<file path="src/rtl/mealy_symbol_packer_pkg.sv">
// Shared definitions for the Mealy symbol packer: default symbol width and
// packer FSM state encodings.
package mealy_symbol_packer_pkg;

    // Symbol width of the upstream Mealy detector output
    localparam int SYM_W_DEF = 2;

    // Packer states
    typedef enum logic {
        COLLECT = 1'b0,
        STALL   = 1'b1
    } pk_state_e;

endpackage

</file>
<file path="src/rtl/mealy_symbol_packer_sync_fifo.sv">
// sync_fifo: small synchronous FIFO with a registered head entry.
// The head register always holds the oldest entry (or 0 when empty), so the
// consumer sees a flop output rather than a memory read path.
module sync_fifo #(
    parameter int WIDTH = 8,
    parameter int DEPTH = 2
) (
    input  logic             clk,
    input  logic             reset_n,
    input  logic             push,
    input  logic             pop,
    input  logic [WIDTH-1:0] din,
    output logic             full,
    output logic             empty,
    output logic [WIDTH-1:0] dout
);

    localparam int AW = $clog2(DEPTH);

    logic [WIDTH-1:0] mem [DEPTH];
    logic [AW:0]      wr_ptr, rd_ptr, wr_next, rd_next;
    logic [WIDTH-1:0] head_q, head_next;
    logic             do_push, do_pop;

    // Extra pointer bit separates full (MSBs differ) from empty (all equal)
    assign empty   = (wr_ptr == rd_ptr);
    assign full    = (wr_ptr[AW] != rd_ptr[AW]) && (wr_ptr[AW-1:0] == rd_ptr[AW-1:0]);
    assign do_pop  = pop & ~empty;
    assign do_push = push & (~full | do_pop);
    assign wr_next = wr_ptr + (AW+1)'(do_push);
    assign rd_next = rd_ptr + (AW+1)'(do_pop);
    assign dout    = head_q;

    // Next head: zero when empty, bypass the incoming word when it lands at the head
    always_comb begin
        head_next = mem[rd_next[AW-1:0]];
        if (wr_next == rd_next)
            head_next = '0;
        else if (do_push && (wr_ptr[AW-1:0] == rd_next[AW-1:0]))
            head_next = din;
    end

    // Storage array, written on accepted pushes
    always_ff @(posedge clk) begin
        if (do_push)
            mem[wr_ptr[AW-1:0]] <= din;
    end

    // Pointers and registered head
    always_ff @(posedge clk or negedge reset_n) begin
        if (!reset_n) begin
            wr_ptr <= '0;
            rd_ptr <= '0;
            head_q <= '0;
        end else begin
            wr_ptr <= wr_next;
            rd_ptr <= rd_next;
            head_q <= head_next;
        end
    end

endmodule

</file>
<file path="src/rtl/mealy_symbol_packer.sv">
// mealy_symbol_packer: packs SYM_W-bit symbols LSB-first into words of
// SYMS_PER_WORD symbols and queues them for a valid/ready consumer.
// A completed word that finds the FIFO full waits in a pending register
// (STALL); symbols arriving meanwhile are dropped and flagged in overflow.
// Optional macro PACKER_PARITY_EN adds a per-entry even-parity output word_par.
module mealy_symbol_packer
    import mealy_symbol_packer_pkg::*;
#(
    parameter int SYM_W         = SYM_W_DEF,
    parameter int SYMS_PER_WORD = 4,
    parameter int FIFO_DEPTH    = 2
) (
    input  logic                                   clk,
    input  logic                                   reset_n,
    input  logic [SYM_W-1:0]                       sym_in,
    input  logic                                   sym_valid,
    input  logic                                   flush,
    output logic [SYM_W*SYMS_PER_WORD-1:0]         word_out,
    output logic [$clog2(SYMS_PER_WORD+1)-1:0]     word_cnt,
    output logic                                   word_valid,
    input  logic                                   word_ready,
    output logic                                   overflow,
    input  logic                                   clr_ovf,
`ifdef PACKER_PARITY_EN
    output logic                                   word_par,
`endif
    output logic                                   busy
);

    localparam int WORD_W = SYM_W * SYMS_PER_WORD;
    localparam int CNT_W  = $clog2(SYMS_PER_WORD + 1);
`ifdef PACKER_PARITY_EN
    localparam int ENT_W  = WORD_W + CNT_W + 1;
`else
    localparam int ENT_W  = WORD_W + CNT_W;
`endif

    pk_state_e         state;
    logic [WORD_W-1:0] shift_reg, shift_with, pend_word, push_word;
    logic [CNT_W-1:0]  sym_cnt, cnt_with, pend_cnt, push_cnt;
    logic              accept, complete, pop_fire, room, push;
    logic              fifo_full, fifo_empty;
    logic [ENT_W-1:0]  fifo_din, fifo_dout;

    assign pop_fire = ~fifo_empty & word_ready;
    assign room     = ~fifo_full | pop_fire;
    assign accept   = (state == COLLECT) & sym_valid;
    assign cnt_with = sym_cnt + CNT_W'(accept);

    // Word as it would look after including this cycle's symbol
    always_comb begin
        shift_with = shift_reg;
        if (accept)
            shift_with[sym_cnt*SYM_W +: SYM_W] = sym_in;
    end

    // Word closes on the last symbol, or on flush when it holds anything
    assign complete = (state == COLLECT) &
                      ((accept & (sym_cnt == CNT_W'(SYMS_PER_WORD - 1))) |
                       (flush & (cnt_with != '0)));

    // In STALL the FIFO is full, so a pop is the only way the pending word gets in
    assign push_word = (state == STALL) ? pend_word : shift_with;
    assign push_cnt  = (state == STALL) ? pend_cnt  : cnt_with;
    assign push      = (state == STALL) ? pop_fire  : (complete & room);

`ifdef PACKER_PARITY_EN
    assign fifo_din = {^push_word, push_cnt, push_word};
    assign word_par = fifo_dout[ENT_W-1];
`else
    assign fifo_din = {push_cnt, push_word};
`endif

    sync_fifo #(
        .WIDTH (ENT_W),
        .DEPTH (FIFO_DEPTH)
    ) u_fifo (
        .clk     (clk),
        .reset_n (reset_n),
        .push    (push),
        .pop     (word_ready),
        .din     (fifo_din),
        .full    (fifo_full),
        .empty   (fifo_empty),
        .dout    (fifo_dout)
    );

    assign word_out   = fifo_dout[WORD_W-1:0];
    assign word_cnt   = fifo_dout[WORD_W +: CNT_W];
    assign word_valid = ~fifo_empty;
    assign busy       = (sym_cnt != '0) | (state == STALL);

    // Packer FSM: symbol collection, pending-word stall and sticky overflow
    always_ff @(posedge clk or negedge reset_n) begin
        if (!reset_n) begin
            state     <= COLLECT;
            sym_cnt   <= '0;
            shift_reg <= '0;
            pend_word <= '0;
            pend_cnt  <= '0;
            overflow  <= 1'b0;
        end else begin
            // A drop in the same cycle as a clear keeps the flag set
            if ((state == STALL) && sym_valid)
                overflow <= 1'b1;
            else if (clr_ovf)
                overflow <= 1'b0;

            case (state)
                COLLECT: begin
                    if (complete) begin
                        sym_cnt   <= '0;
                        shift_reg <= '0;
                        if (!room) begin
                            pend_word <= shift_with;
                            pend_cnt  <= cnt_with;
                            state     <= STALL;
                        end
                    end else if (accept) begin
                        shift_reg <= shift_with;
                        sym_cnt   <= cnt_with;
                    end
                end
                STALL: begin
                    if (pop_fire)
                        state <= COLLECT;
                end
                default: state <= COLLECT;
            endcase
        end
    end

endmodule
</file>
<file path="config.mk">
export PLATFORM = asap7
export DESIGN_NAME = mealy_symbol_packer
export DESIGN_NICKNAME = d
export VERILOG_FILES = /design/src/rtl/mealy_symbol_packer_pkg.sv /design/src/rtl/mealy_symbol_packer_sync_fifo.sv /design/src/rtl/mealy_symbol_packer.sv
export SDC_FILE = /design/constraint.sdc
export NUM_CORES = 1
export LEC_CHECK = 0
export BUFFER_PORTS_ARGS = -buffer_cell BUFx4_ASAP7_75t_R
export CAP_MARGIN = 20
export CORE_MARGIN = 3
export CORE_UTILIZATION = 45
export CORNER = BC
export DETAILED_ROUTE_END_ITERATION = 10
export GPL_TIMING_DRIVEN = 0
export SLEW_MARGIN = 15
export SYNTH_ARGS = -nofsm -noshare
export SYNTH_HDL_FRONTEND = slang
export SYNTH_SLANG_ARGS = --single-unit
</file>
<file path="constraint.sdc">
# times in ps, capacitances in fF
create_clock -name clk -period 300 [get_ports clk]
set_clock_uncertainty 20 [all_clocks]
set_input_delay 45 -clock clk [delete_from_list [all_inputs] [get_ports clk]]
set_output_delay 45 -clock clk [all_outputs]
set_load 3 [all_outputs]
</file>
==> results_tabular.tex, run 1 <==
\begin{tabular}{lr}
\hline
Metric & Value \\
\hline
\multicolumn{2}{l}{\textbf{Timing}} \\
Ratio of final minimum period to clock period & 92.5\% \\
Shortest clock period the worst path allows after layout & roughly 280 ps \\
Achievable clock frequency & 3600 MHz \\
Endpoints failing hold & 0 \\
Number of pins exceeding their max-slew limit in the final report & 0 \\
Summed negative setup slack over all endpoints & 0 ps \\
Setup repair after global routing missed its margin & false \\
Final count of negative-setup-slack endpoints & 0 \\
Final worst setup slack & $\sim$22 ps \\
Actual slew at the worst max-slew pin & 87.8 ps \\
Worst relative slew slack & 72.6\% \\
\multicolumn{2}{l}{\textbf{Critical path}} \\
Data arrival time of the critical path & 213 ps \\
Critical Path Start & state\$\_DFF\_PN0\_ \\
Startpoint-to-endpoint class of the critical path & reg2out \\
Library cell contributing the largest single delay on the critical path & BUFx2 \\
Delay of the slowest cell on the worst path & 43 ps \\
Most frequent CP cell & BUFx2 \\
Worst Path Max Fanout & 19 \\
Cells traversed along the worst timing path & BUFx2 > BUFx2 > AND4x1 > INVx1 > BUFx4 \\
Type of destination of the critical path & output pin \\
Kind of launch point of the worst setup path & register \\
Worst endpoint required time & around 240 ps \\
Source of the worst register-to-register timing path & u\_fifo.rd\_ptr[1]\$\_DFF\_PN0\_ \\
\multicolumn{2}{l}{\textbf{Synthesis}} \\
Syn avg cell area & 0.144 µm² \\
Async set-reset flop share out of synthesis & between 60\% and 70\% \\
Seq cells post-synth & 61 \\
Area of the mapped netlist & 53.5 µm² \\
Library cells used by synthesis & 36 \\
Seq/Total Area, Yosys & 39.7\% \\
Synthesized netlist cell count & 372 \\
Synthesis warning total & 1 \\
Most used DFF post-synth & DFFASRHQNx1 \\
\multicolumn{2}{l}{\textbf{GRT}} \\
Gr ovfl total & 0 \\
Via count of the first global-routing pass & 3,326 \\
First-pass GRT wire length & about 1700 µm \\
Largest net degree at the start of global routing & 39 \\
Total GRT Usage & 4.69\% \\
\multicolumn{2}{l}{\textbf{Drt}} \\
Mean number of vias per cell & 6.98 \\
Routed WL per cell & 2.05 µm \\
M3 Routed Length & approximately 550 µm \\
Number of nets with antenna violations after detailed routing & 0 \\
M4 routed WL & 70 µm \\
Routed via count & 3,691 \\
Residual DRC count & 0 \\
Number of iterations in the first detailed-routing pass & 4 \\
Iteration-0 DRC count of the detailed router & 78 \\
Routed WL & 1090 µm \\
Wl on M2 & 434 µm \\
\multicolumn{2}{l}{\textbf{Finish}} \\
Commonest non-fill, non-tap cells in the layout & DFFASRHQNx1 (39), TIEHIx1 (39), AND4x1 (35) \\
Flip-flop count of the largest register after layout & 22 \\
Ant. Diodes & 0 \\
Net total in the final layout & between 400 and 500 \\
Area growth from synthesis to final layout & 15.7\% \\
Final design instance area without fill & 61.8 µm² \\
Fraction of final layout cells sized beyond drive strength 1 & 30.8\% \\
Filler cells & around 600 \\
\multicolumn{2}{l}{\textbf{Hold path}} \\
Origin of the worst min-delay path & flush \\
Min-delay worst type & in2reg \\
\multicolumn{2}{l}{\textbf{CTS}} \\
Sinks on Clock Net & 61 \\
Number of resized instances in the post-cts repair step & 0 \\
Clock latency of the later-clocked register in the worst-skew pair & 47 ps \\
TritonCTS buffer count & 9 \\
Root buffer cell & BUFx4 \\
Buffer depth of the longest clock path & 2 \\
CTS clock-pin slew for the worst setup and hold paths & 17 ps \\
Clock tree from TritonCTS & done \\
H-tree Lvls & 3 \\
\multicolumn{2}{l}{\textbf{Die}} \\
Total Die Area & 286 µm² \\
Floorplan core area & 114 µm² \\
Die Wd & 16.9 µm \\
Count of standard-cell rows & 39 \\
Num ports & 22 \\
Starting density of the core & 46.8\% \\
Chip height & 16.9 µm \\
\multicolumn{2}{l}{\textbf{Placed design}} \\
Post-detailed-placement cell area & between 50 and 60 µm² \\
Worst setup timing slack at the placement stage & 49.5 ps \\
\# port buffers & 19 \\
Global placer's final weighted congestion & around 0.56 \\
HPWL reported at the end of detailed placement & 816 µm \\
\multicolumn{2}{l}{\textbf{Run status}} \\
Outcome & complete, no violations \\
\multicolumn{2}{l}{\textbf{Pwr}} \\
Leakage power & roughly 33 nW \\
Worst supply voltage drop on vdd & 18,000 µV \\
Power density over the cells & 34,100 nW/µm² \\
Post-layout power & roughly 0.0021 W \\
\multicolumn{2}{l}{\textbf{Job}} \\
Reported max-cap violation count & 0 \\
\hline
\end{tabular}
-- area by class of cell --
type	instances	area, µm²	share of cell area, %
Buffer	34	3.13	5.07
Clock buffer	11	1.59	2.57
Clock inverter	5	0.467	0.755
Inverter	34	1.49	2.41
Multi-Input combinational cell	241	27.5	44.5
Sequential cell	61	21.2	34.3
Tap cell	78	2.27	3.68
Tie cell	39	1.71	2.76
Timing Repair Buffer	26	2.45	3.96
-- report_power, final --
group	internal [W]	total, W	switching, W	leakage [nW]
sequential	0.000524	0.000619	0.0000950	7.67
combinational	0.000570	0.00120	0.000633	23.5
clock	0.000150	0.000283	0.000134	1.73
-- layer usage --
metal | GRT usage [%] | up-vias
M7 | 0 | -
M6 | 0 | 0
M5 | 1.65 | 2
M4 | 1.33 | 28
M3 | 9.43 | 145
M2 | 10.3 | 2063
M1 | - | 1453
-- through the flow --
stage,util [%],cells,hold slack [ps]
floorplan,-,410,8.10
global placement,51.9,507,15.4
detailed placement,51.9,507,15.9
CTS,54.2,530,1.67
global route,54.1,529,0.346
finish,54.1,529,3.41
-- final timing paths --
| kind | endpoint | slack (ps) | cells after the start |
|---|---|---|---|
| max | busy | 22 | 5 |
| min | sym_cnt[2]$_DFFE_PN0P_ | 3 | 3 |
| max in group asynchronous | u_fifo.rd_ptr[1]$_DFF_PN0_ | 209 | 4 |
| max reg2reg | pend_cnt[0]$_DFFE_PN0P_ | 43 | 7 |
| min reg2reg | u_fifo.mem[1][8]$_DFFE_PP_ | 16 | 1 |
| min in group asynchronous | u_fifo.dout[8]$_DFF_PN0_ | 9 | 3 |
-- cell usage after synthesis, types with 10 or more instances --
cell type	instances	area share, %
INVx1	34	2.8
AND4x1	35	6.7
AOI21x1	25	5.5
NAND2x1	22	3.6
OR3x1	22	3.6
OA21x2	19	3.6
AO221x1	10	2.7
AND2x2	16	2.6
AND3x1	10	1.6
DFFASRHQNx1	39	28
AO21x1	10	1.6
AO31x2	12	5.2
BUFx2	24	3.3
AOI22x1	11	3.0
DFFHQNx1	22	12
-- what timing repair did --
action	CTS	global route
hold buffers	7	0
setup buffers	0	0
endpoints found under the setup margin	0	1
endpoints found under the hold margin	44	0
-- critical path: cells and delay by family, from the launching register on --
kind,cells,cell delay (ps)
flip-flops,1,40
buffers and inverters,4,89
AND/OR/NAND/NOR,1,32
-- cell families (layout without fill, tap and decap cells) --
group | count (synthesis) | in the layout | share of synthesized area (%)
AND/OR/NAND/NOR | 127 | 127 | 22.2
AO/OA/AOI/OAI | 106 | 106 | 26.8
buffers and inverters | 69 | 110 | 8.78
flip-flops | 61 | 61 | 39.7
XOR/XNOR | 8 | 8 | 2.43
other | 1 | 39 | 0.0818
No activity file was read; power rests on OpenSTA's default activity.
==> run 2, diff against run 1 <==
ABC_AREA = 1   (was not set)
CORE_UTILIZATION = 50   (was 45)
PLACE_DENSITY = 0.7   (was not set)
==> results_tabular.tex, run 2 <==
\begin{tabular}{lr}
\hline
Metric & Value \\
\hline
\multicolumn{2}{l}{\textbf{Synthesis}} \\
Library cells used by synthesis & 27 \\
Area of the mapped netlist & $\sim$46 µm² \\
Most used DFF post-synth & DFFASRHQNx1 \\
Most common cell in the netlist & NOR2x1 \\
Synthesis warning total & 1 \\
Seq/Total Area, Yosys & 46.4\% \\
Area fraction of the dominant cell type after synthesis & between 30 and 40\% \\
Syn avg cell area & 0.140 µm² \\
Seq cells post-synth & around 60 \\
Largest area contributor in the netlist & DFFASRHQNx1 \\
Async set-reset flop share out of synthesis & 63.9\% \\
Synthesized netlist cell count & 327 \\
Top area cells in the synthesized netlist & DFFASRHQNx1 (32\%), DFFHQNx1 (14\%), NOR2x1 (14\%), AO21x1 (13\%), AOI21x1 (6.6\%) \\
Commonest cells in the synthesized netlist & NOR2x1 (72), AO21x1 (66), DFFASRHQNx1 (39) \\
\multicolumn{2}{l}{\textbf{Timing}} \\
Setup repair after global routing missed its margin & false \\
Worst relative slew slack & 78.6\% \\
Summed negative setup slack over all endpoints & 0 ps \\
Number of pins exceeding their max-slew limit in the final report & 0 \\
Achievable clock frequency & 3500 MHz \\
Ratio of final minimum period to clock period & 95.3\% \\
Final count of negative-setup-slack endpoints & 0 \\
Endpoints failing hold & 0 \\
Actual slew at the worst max-slew pin & between 60 and 70 ps \\
Shortest clock period the worst path allows after layout & 286 ps \\
\multicolumn{2}{l}{\textbf{CTS}} \\
Sinks on Clock Net & 61 \\
TritonCTS buffer count & 9 \\
Clock latency of the later-clocked register in the worst-skew pair & 45 ps \\
CTS clock-pin slew for the worst setup and hold paths & about 24 ps \\
H-tree Lvls & 3 \\
Clock tree from TritonCTS & done \\
Root buffer cell & BUFx2 \\
Setup Buffers After CTS & 0 \\
Buffer depth of the longest clock path & 2 \\
Number of resized instances in the post-cts repair step & 0 \\
\multicolumn{2}{l}{\textbf{Drt}} \\
Routed WL per cell & between 1.5 and 2 µm \\
Residual DRC count & 0 \\
Highest metal layer with signal wires & M5 \\
Number of iterations in the first detailed-routing pass & 3 \\
Iteration-0 DRC count of the detailed router & $\sim$70 \\
Wl on M2 & 317 µm \\
Routed WL & 751 µm \\
M4 routed WL & approximately 49 µm \\
Mean number of vias per cell & 5.87 \\
Number of nets with antenna violations after detailed routing & 0 \\
Routed via count & 2,784 \\
M3 Routed Length & 355 µm \\
\multicolumn{2}{l}{\textbf{GRT}} \\
First-pass GRT wire length & between 1000 and 1500 µm \\
Largest net degree at the start of global routing & 40 \\
Gr ovfl total & 0 \\
Total GRT Usage & 3.92\% \\
Via count of the first global-routing pass & 2,623 \\
\multicolumn{2}{l}{\textbf{Finish}} \\
Fraction of final layout cells sized beyond drive strength 1 & 23.4\% \\
Ant. Diodes & 0 \\
Commonest non-fill, non-tap cells in the layout & NOR2x1 (72), AO21x1 (66), DFFASRHQNx1 (39), TIEHIx1 (39), INVx1 (27) \\
Flip-flop count of the largest register after layout & 22 \\
Most common cell after layout, fill and taps aside & NOR2x1 \\
Area growth from synthesis to final layout & 17.5\% \\
Net total in the final layout & 409 \\
\multicolumn{2}{l}{\textbf{Critical path}} \\
Critical Path Start & state\$\_DFF\_PN0\_ \\
Worst Reg-to-Reg Cells & 12 \\
Cell depth of the worst setup path & 12 \\
Source of the worst register-to-register timing path & state\$\_DFF\_PN0\_ \\
Reg-to-reg setup timing slack & 14 ps \\
Startpoint-to-endpoint class of the critical path & reg2reg \\
Worst endpoint required time & 313 ps \\
Delay of the slowest cell on the worst path & about 46 ps \\
Most frequent CP cell & AOI21x1 \\
End of the worst register-to-register path & u\_fifo.dout[3]\$\_DFF\_PN0\_ \\
Buf/Inv on CP & 2 \\
Cells traversed along the worst timing path & BUFx6f > NAND2x2 > NOR2x1 > NAND2x1 > NOR2x2 > AOI21x1 > AOI21x1 > AND2x4 > BUFx6f > NOR2x1 > AOI21x1 > AOI21x1 \\
Kind of launch point of the worst setup path & register \\
Data arrival time of the critical path & 299 ps \\
Top Family by Delay on Critical Path & simple AND/OR/NAND/NOR gates \\
Type of destination of the critical path & register \\
Worst Path Max Fanout & 10 \\
Library cell contributing the largest single delay on the critical path & DFFASRHQNx1 \\
\multicolumn{2}{l}{\textbf{Placed design}} \\
HPWL reported at the end of detailed placement & 584 µm \\
Global placer's final weighted congestion & 0.542 \\
\# port buffers & 21 \\
\multicolumn{2}{l}{\textbf{Hold path}} \\
Hold Path Cell Cnt & 3 \\
Sink of the worst hold path & overflow\$\_DFFE\_PN0P\_ \\
Min-delay worst type & in2reg \\
Origin of the worst min-delay path & sym\_valid \\
\multicolumn{2}{l}{\textbf{Pwr}} \\
Leakage power & 28.1 nW \\
Worst supply voltage drop on vdd & 13,500 µV \\
Power density over the cells & 36,700 nW/µm² \\
Post-layout power & 0.00197 W \\
\multicolumn{2}{l}{\textbf{Die}} \\
Count of standard-cell rows & 34 \\
Total Die Area & 242 µm² \\
Floorplan core area & 87.2 µm² \\
Num ports & 22 \\
Chip height & 15.6 µm \\
Die Wd & 15.6 µm \\
Starting density of the core & 52.3\% \\
\multicolumn{2}{l}{\textbf{Job}} \\
Reported max-cap violation count & 0 \\
\multicolumn{2}{l}{\textbf{Run status}} \\
Outcome & complete, no violations \\
\hline
\end{tabular}
==> run 2: changes by cell type after synthesis, moves of 8 or more <==
cell / before / now
AOI22x1: 11 / 0
AND4x1: 35 / 0
AO221x1: 10 / 0
AO31x2: 12 / 0
BUFx2: 24 / 10
OA21x2: 19 / 11
AO21x1: 10 / 66
NAND2x1: 22 / 8
NOR2x1: 7 / 72
OR3x1: 22 / 0
==> run 2: routing by layer <==
metal	up-vias	global-route usage [%]
M5	0	1.58
M7	-	0
M4	18	1.25
M3	85	7.30
M1	1164	-
M6	0	0
M2	1517	8.99
==> run 2: what timing repair did <==
item | CTS | global route
setup endpoints to repair | 0 | 0
endpoints found under the hold margin | 40 | 2
hold buffers | 3 | 1
==> run 2: metrics by stage <==
step	worst slack, ps	hold WS, ps	instances	cell area, µm²	utilization, %
2_1_floorplan	33.0	8.10	365	47.3	-
4_1_cts	13.5	0.380	473	53.6	61.4
6_report	14.1	8.93	474	53.6	61.5
5_1_grt	3.93	5.67	474	53.6	61.5
3_3_place_gp	14.2	26.8	454	51.5	59.0
3_5_place_dp	15.0	27.4	454	51.5	59.0
==> run 2: cells by family (layout without fill, tap and decap cells) <==
| family | Yosys count | after routing | share of synthesized area [%] |
|---|---|---|---|
| compound gates | 109 | 109 | 23.3 |
| simple gates | 103 | 103 | 21.3 |
| flops | 61 | 61 | 46.4 |
| buf+inv | 45 | 86 | 6.03 |
| xor+xnor | 8 | 8 | 2.81 |
| other cells | 1 | 39 | 0.0958 |
==> run 2: report_power, final <==
part	leakage (nW)	total (W)	switching, W	internal (W)
sequential	7.73	0.000560	0.0000843	0.000476
clock	1.54	0.000261	0.000121	0.000140
combinational	18.8	0.00115	0.000657	0.000493
==> run 2: final cells by class <==
class,instances,area [µm²]
fill,479,33.6
multi-input combinational,220,21.7
sequential,61,21.2
timing repair buffer,25,2.43
tap,68,1.98
tie,39,1.71
clock buffer,13,1.63
buffer,17,1.52
inverter,28,1.24
clock inverter,3,0.262
==> run 2: worst max-delay path by stage <==
stage | slack, ps | endpoint
3_5_place_dp | 15 | u_fifo.mem[0][4]$_DFFE_PP_
2_1_floorplan | 33 | u_fifo.mem[1][10]$_DFFE_PP_
4_1_cts | 13 | u_fifo.dout[3]$_DFF_PN0_
5_1_grt | 4 | u_fifo.dout[3]$_DFF_PN0_
6_report | 14 | u_fifo.dout[3]$_DFF_PN0_
3_3_place_gp | 14 | u_fifo.mem[0][4]$_DFFE_PP_
==> run 2: worst reg2reg max path: stages, from the launching register on <==
cell         delay [ps]
DFFASRHQNx1          46
BUFx6f               19
NAND2x2              19
NOR2x1               15
NAND2x1              18
NOR2x2               18
AOI21x1              19
AOI21x1              24
AND2x4               27
BUFx6f               18
NOR2x1               13
AOI21x1               9
AOI21x1              11
==> run 3, diff against run 2 <==
clock period = 350 ps   (was 300 ps; I/O delays follow)
==> results_tabular.tex, run 3 (same netlist as run 2, synthesis figures left out) <==
\begin{tabular}{lr}
\hline
Metric & Value \\
\hline
\multicolumn{2}{l}{\textbf{CTS}} \\
Clock latency of the later-clocked register in the worst-skew pair & 45 ps \\
TritonCTS buffer count & 9 \\
CTS hold repair buffers & 1 \\
Clock tree from TritonCTS & done \\
Root buffer cell & BUFx2 \\
Setup Buffers After CTS & 0 \\
Number of resized instances in the post-cts repair step & 0 \\
Buffer depth of the longest clock path & 2 \\
H-tree Lvls & 3 \\
CTS clock-pin slew for the worst setup and hold paths & 24 ps \\
Sinks on Clock Net & 61 \\
\multicolumn{2}{l}{\textbf{Critical path}} \\
Data arrival time of the critical path & 299 ps \\
Delay of the slowest cell on the worst path & 46 ps \\
Buf/Inv on CP & 2 \\
Type of destination of the critical path & register \\
Top Family by Delay on Critical Path & simple AND/OR/NAND/NOR gates \\
Worst endpoint required time & 363 ps \\
Most frequent CP cell & AOI21x1 \\
Kind of launch point of the worst setup path & register \\
Cells traversed along the worst timing path & BUFx6f > NAND2x2 > NOR2x1 > NAND2x1 > NOR2x2 > AOI21x1 > AOI21x1 > AND2x4 > BUFx6f > NOR2x1 > AOI21x1 > AOI21x1 \\
Startpoint-to-endpoint class of the critical path & reg2reg \\
Library cell contributing the largest single delay on the critical path & DFFASRHQNx1 \\
Worst Path Max Fanout & 10 \\
\multicolumn{2}{l}{\textbf{Drt}} \\
Routed via count & between 2,000 and 3,000 \\
Routed WL & 748 µm \\
Number of nets with antenna violations after detailed routing & 0 \\
Iteration-0 DRC count of the detailed router & 68 \\
Residual DRC count & 0 \\
Number of iterations in the first detailed-routing pass & 3 \\
Mean number of vias per cell & 5.89 \\
Routed WL per cell & 1.59 µm \\
\multicolumn{2}{l}{\textbf{Finish}} \\
Filler cells & 480 \\
Commonest non-fill, non-tap cells in the layout & NOR2x1 (72), AO21x1 (66), DFFASRHQNx1 (39), TIEHIx1 (39), INVx1 (27) \\
Net total in the final layout & 406 \\
Flip-flop count of the largest register after layout & 22 \\
Register cell area after layout & $\sim$21 µm² \\
Most common cell after layout, fill and taps aside & NOR2x1 \\
Multi-input logic area & 21.7 µm² \\
Ant. Diodes & 0 \\
Final design instance area without fill & 53.4 µm² \\
Fraction of final layout cells sized beyond drive strength 1 & a little under a quarter \\
End-of-flow core utilization & 61.2\% \\
Area growth from synthesis to final layout & 17.0\% \\
Post-Layout Cell Count & 471 \\
\multicolumn{2}{l}{\textbf{GRT}} \\
First-pass GRT wire length & $\sim$1300 µm \\
Most congested layer reported by global routing & M2 \\
Global Route M3 Usage & 7.31\% \\
Via count of the first global-routing pass & $\sim$2,600 \\
GR M2 Demand/Resource & roughly 9\% \\
Global Route M4 Usage & 1.25\% \\
Total GRT Usage & 3.92\% \\
Largest net degree at the start of global routing & 40 \\
Gr ovfl total & 0 \\
\multicolumn{2}{l}{\textbf{Die}} \\
Starting density of the core & 52.3\% \\
Chip height & 15.6 µm \\
Num ports & 22 \\
Floorplan core area & 87.2 µm² \\
Count of standard-cell rows & 34 \\
Total Die Area & 242 µm² \\
Die Wd & approximately 16 µm \\
\multicolumn{2}{l}{\textbf{Timing}} \\
Shortest clock period the worst path allows after layout & $\sim$290 ps \\
Worst relative slew slack & 78.0\% \\
Final count of negative-setup-slack endpoints & 0 \\
Endpoints failing hold & 0 \\
Actual slew at the worst max-slew pin & just over 70 ps \\
Setup repair after global routing missed its margin & false \\
Achievable clock frequency & 3490 MHz \\
Summed negative setup slack over all endpoints & 0 ps \\
Ratio of final minimum period to clock period & 81.8\% \\
Number of pins exceeding their max-slew limit in the final report & 0 \\
\multicolumn{2}{l}{\textbf{Job}} \\
Reported max-cap violation count & 0 \\
\multicolumn{2}{l}{\textbf{Hold path}} \\
Min-delay worst type & in2reg \\
\multicolumn{2}{l}{\textbf{Placed design}} \\
\# port buffers & 21 \\
Cell Count Post-Placement & approximately 450 \\
Post-detailed-placement cell area & 51.5 µm² \\
Global placer's final weighted congestion & 0.542 \\
HPWL reported at the end of detailed placement & 584 µm \\
\multicolumn{2}{l}{\textbf{Pwr}} \\
Power density over the cells & 31,600 nW/µm² \\
Worst supply voltage drop on vdd & 11,600 µV \\
Leakage power & 28.0 nW \\
\multicolumn{2}{l}{\textbf{Run status}} \\
Outcome & complete, no violations \\
\hline
\end{tabular}
## run 3: cell types whose count changed in the layout (fill, tap and decap cells not counted), sizes merged
cell  delta
BUF      -3
## run 3: area by class of cell
| cell class | instances | share of cell area (%) |
|---|---|---|
| inverter | 28 | 2.32 |
| tap | 68 | 3.71 |
| clock buffer | 13 | 3.06 |
| buffer | 17 | 2.84 |
| tie | 39 | 3.19 |
| timing repair buffer | 22 | 4.15 |
| multi-input combinational | 220 | 40.6 |
| clock inverter | 3 | 0.491 |
| sequential | 61 | 39.7 |
## run 3: final timing paths
check / startpoint / to / slack, ps / cells after the start
max: state$_DFF_PN0_ / u_fifo.dout[3]$_DFF_PN0_ / 64 / 12
min reg2reg: overflow$_DFFE_PN0P_ / overflow$_DFFE_PN0P_ / 28 / 2
max reg2reg: state$_DFF_PN0_ / u_fifo.dout[3]$_DFF_PN0_ / 64 / 12
max in group asynchronous: reset_n / u_fifo.dout[2]$_DFF_PN0_ / 282 / 2
min: clr_ovf / overflow$_DFFE_PN0P_ / 5 / 3
min in group asynchronous: reset_n / sym_cnt[2]$_DFFE_PN0P_ / 7 / 2
## run 3: worst reg2reg max path: stages (launching register included)
cell,delay (ps)
DFFASRHQNx1,46
BUFx6f,19
NAND2x2,19
NOR2x1,15
NAND2x1,18
NOR2x2,19
AOI21x1,19
AOI21x1,24
AND2x4,27
BUFx6f,18
NOR2x1,13
AOI21x1,9
AOI21x1,11
## run 3: per-layer routing
layer  share of wire, %  wire [µm]
M7                    0          0
M6                    0          0
M5                  3.7         28
M2                   42        316
M3                   47        354
M4                  6.6         49
## run 3: metrics by stage
stage | hold slack, ps | total power, W | setup slack [ps]
after global placement | 26.8 | 0.00147 | 56.7
final | 4.67 | 0.00169 | 63.8
after detailed placement | 27.4 | 0.00148 | 57.5
after floorplan | 15.6 | 0.00135 | 83.0
after global routing | 1.08 | 0.00176 | 53.9
after CTS | 3.40 | 0.00170 | 63.5
## run 3: where the power goes
part | leakage (nW) | internal [W] | switching, W
clock network | 1.54 | 0.000120 | 0.000104
logic | 18.7 | 0.000421 | 0.000563
registers | 7.73 | 0.000408 | 0.0000725
total | 28.0 | 0.000948 | 0.000740
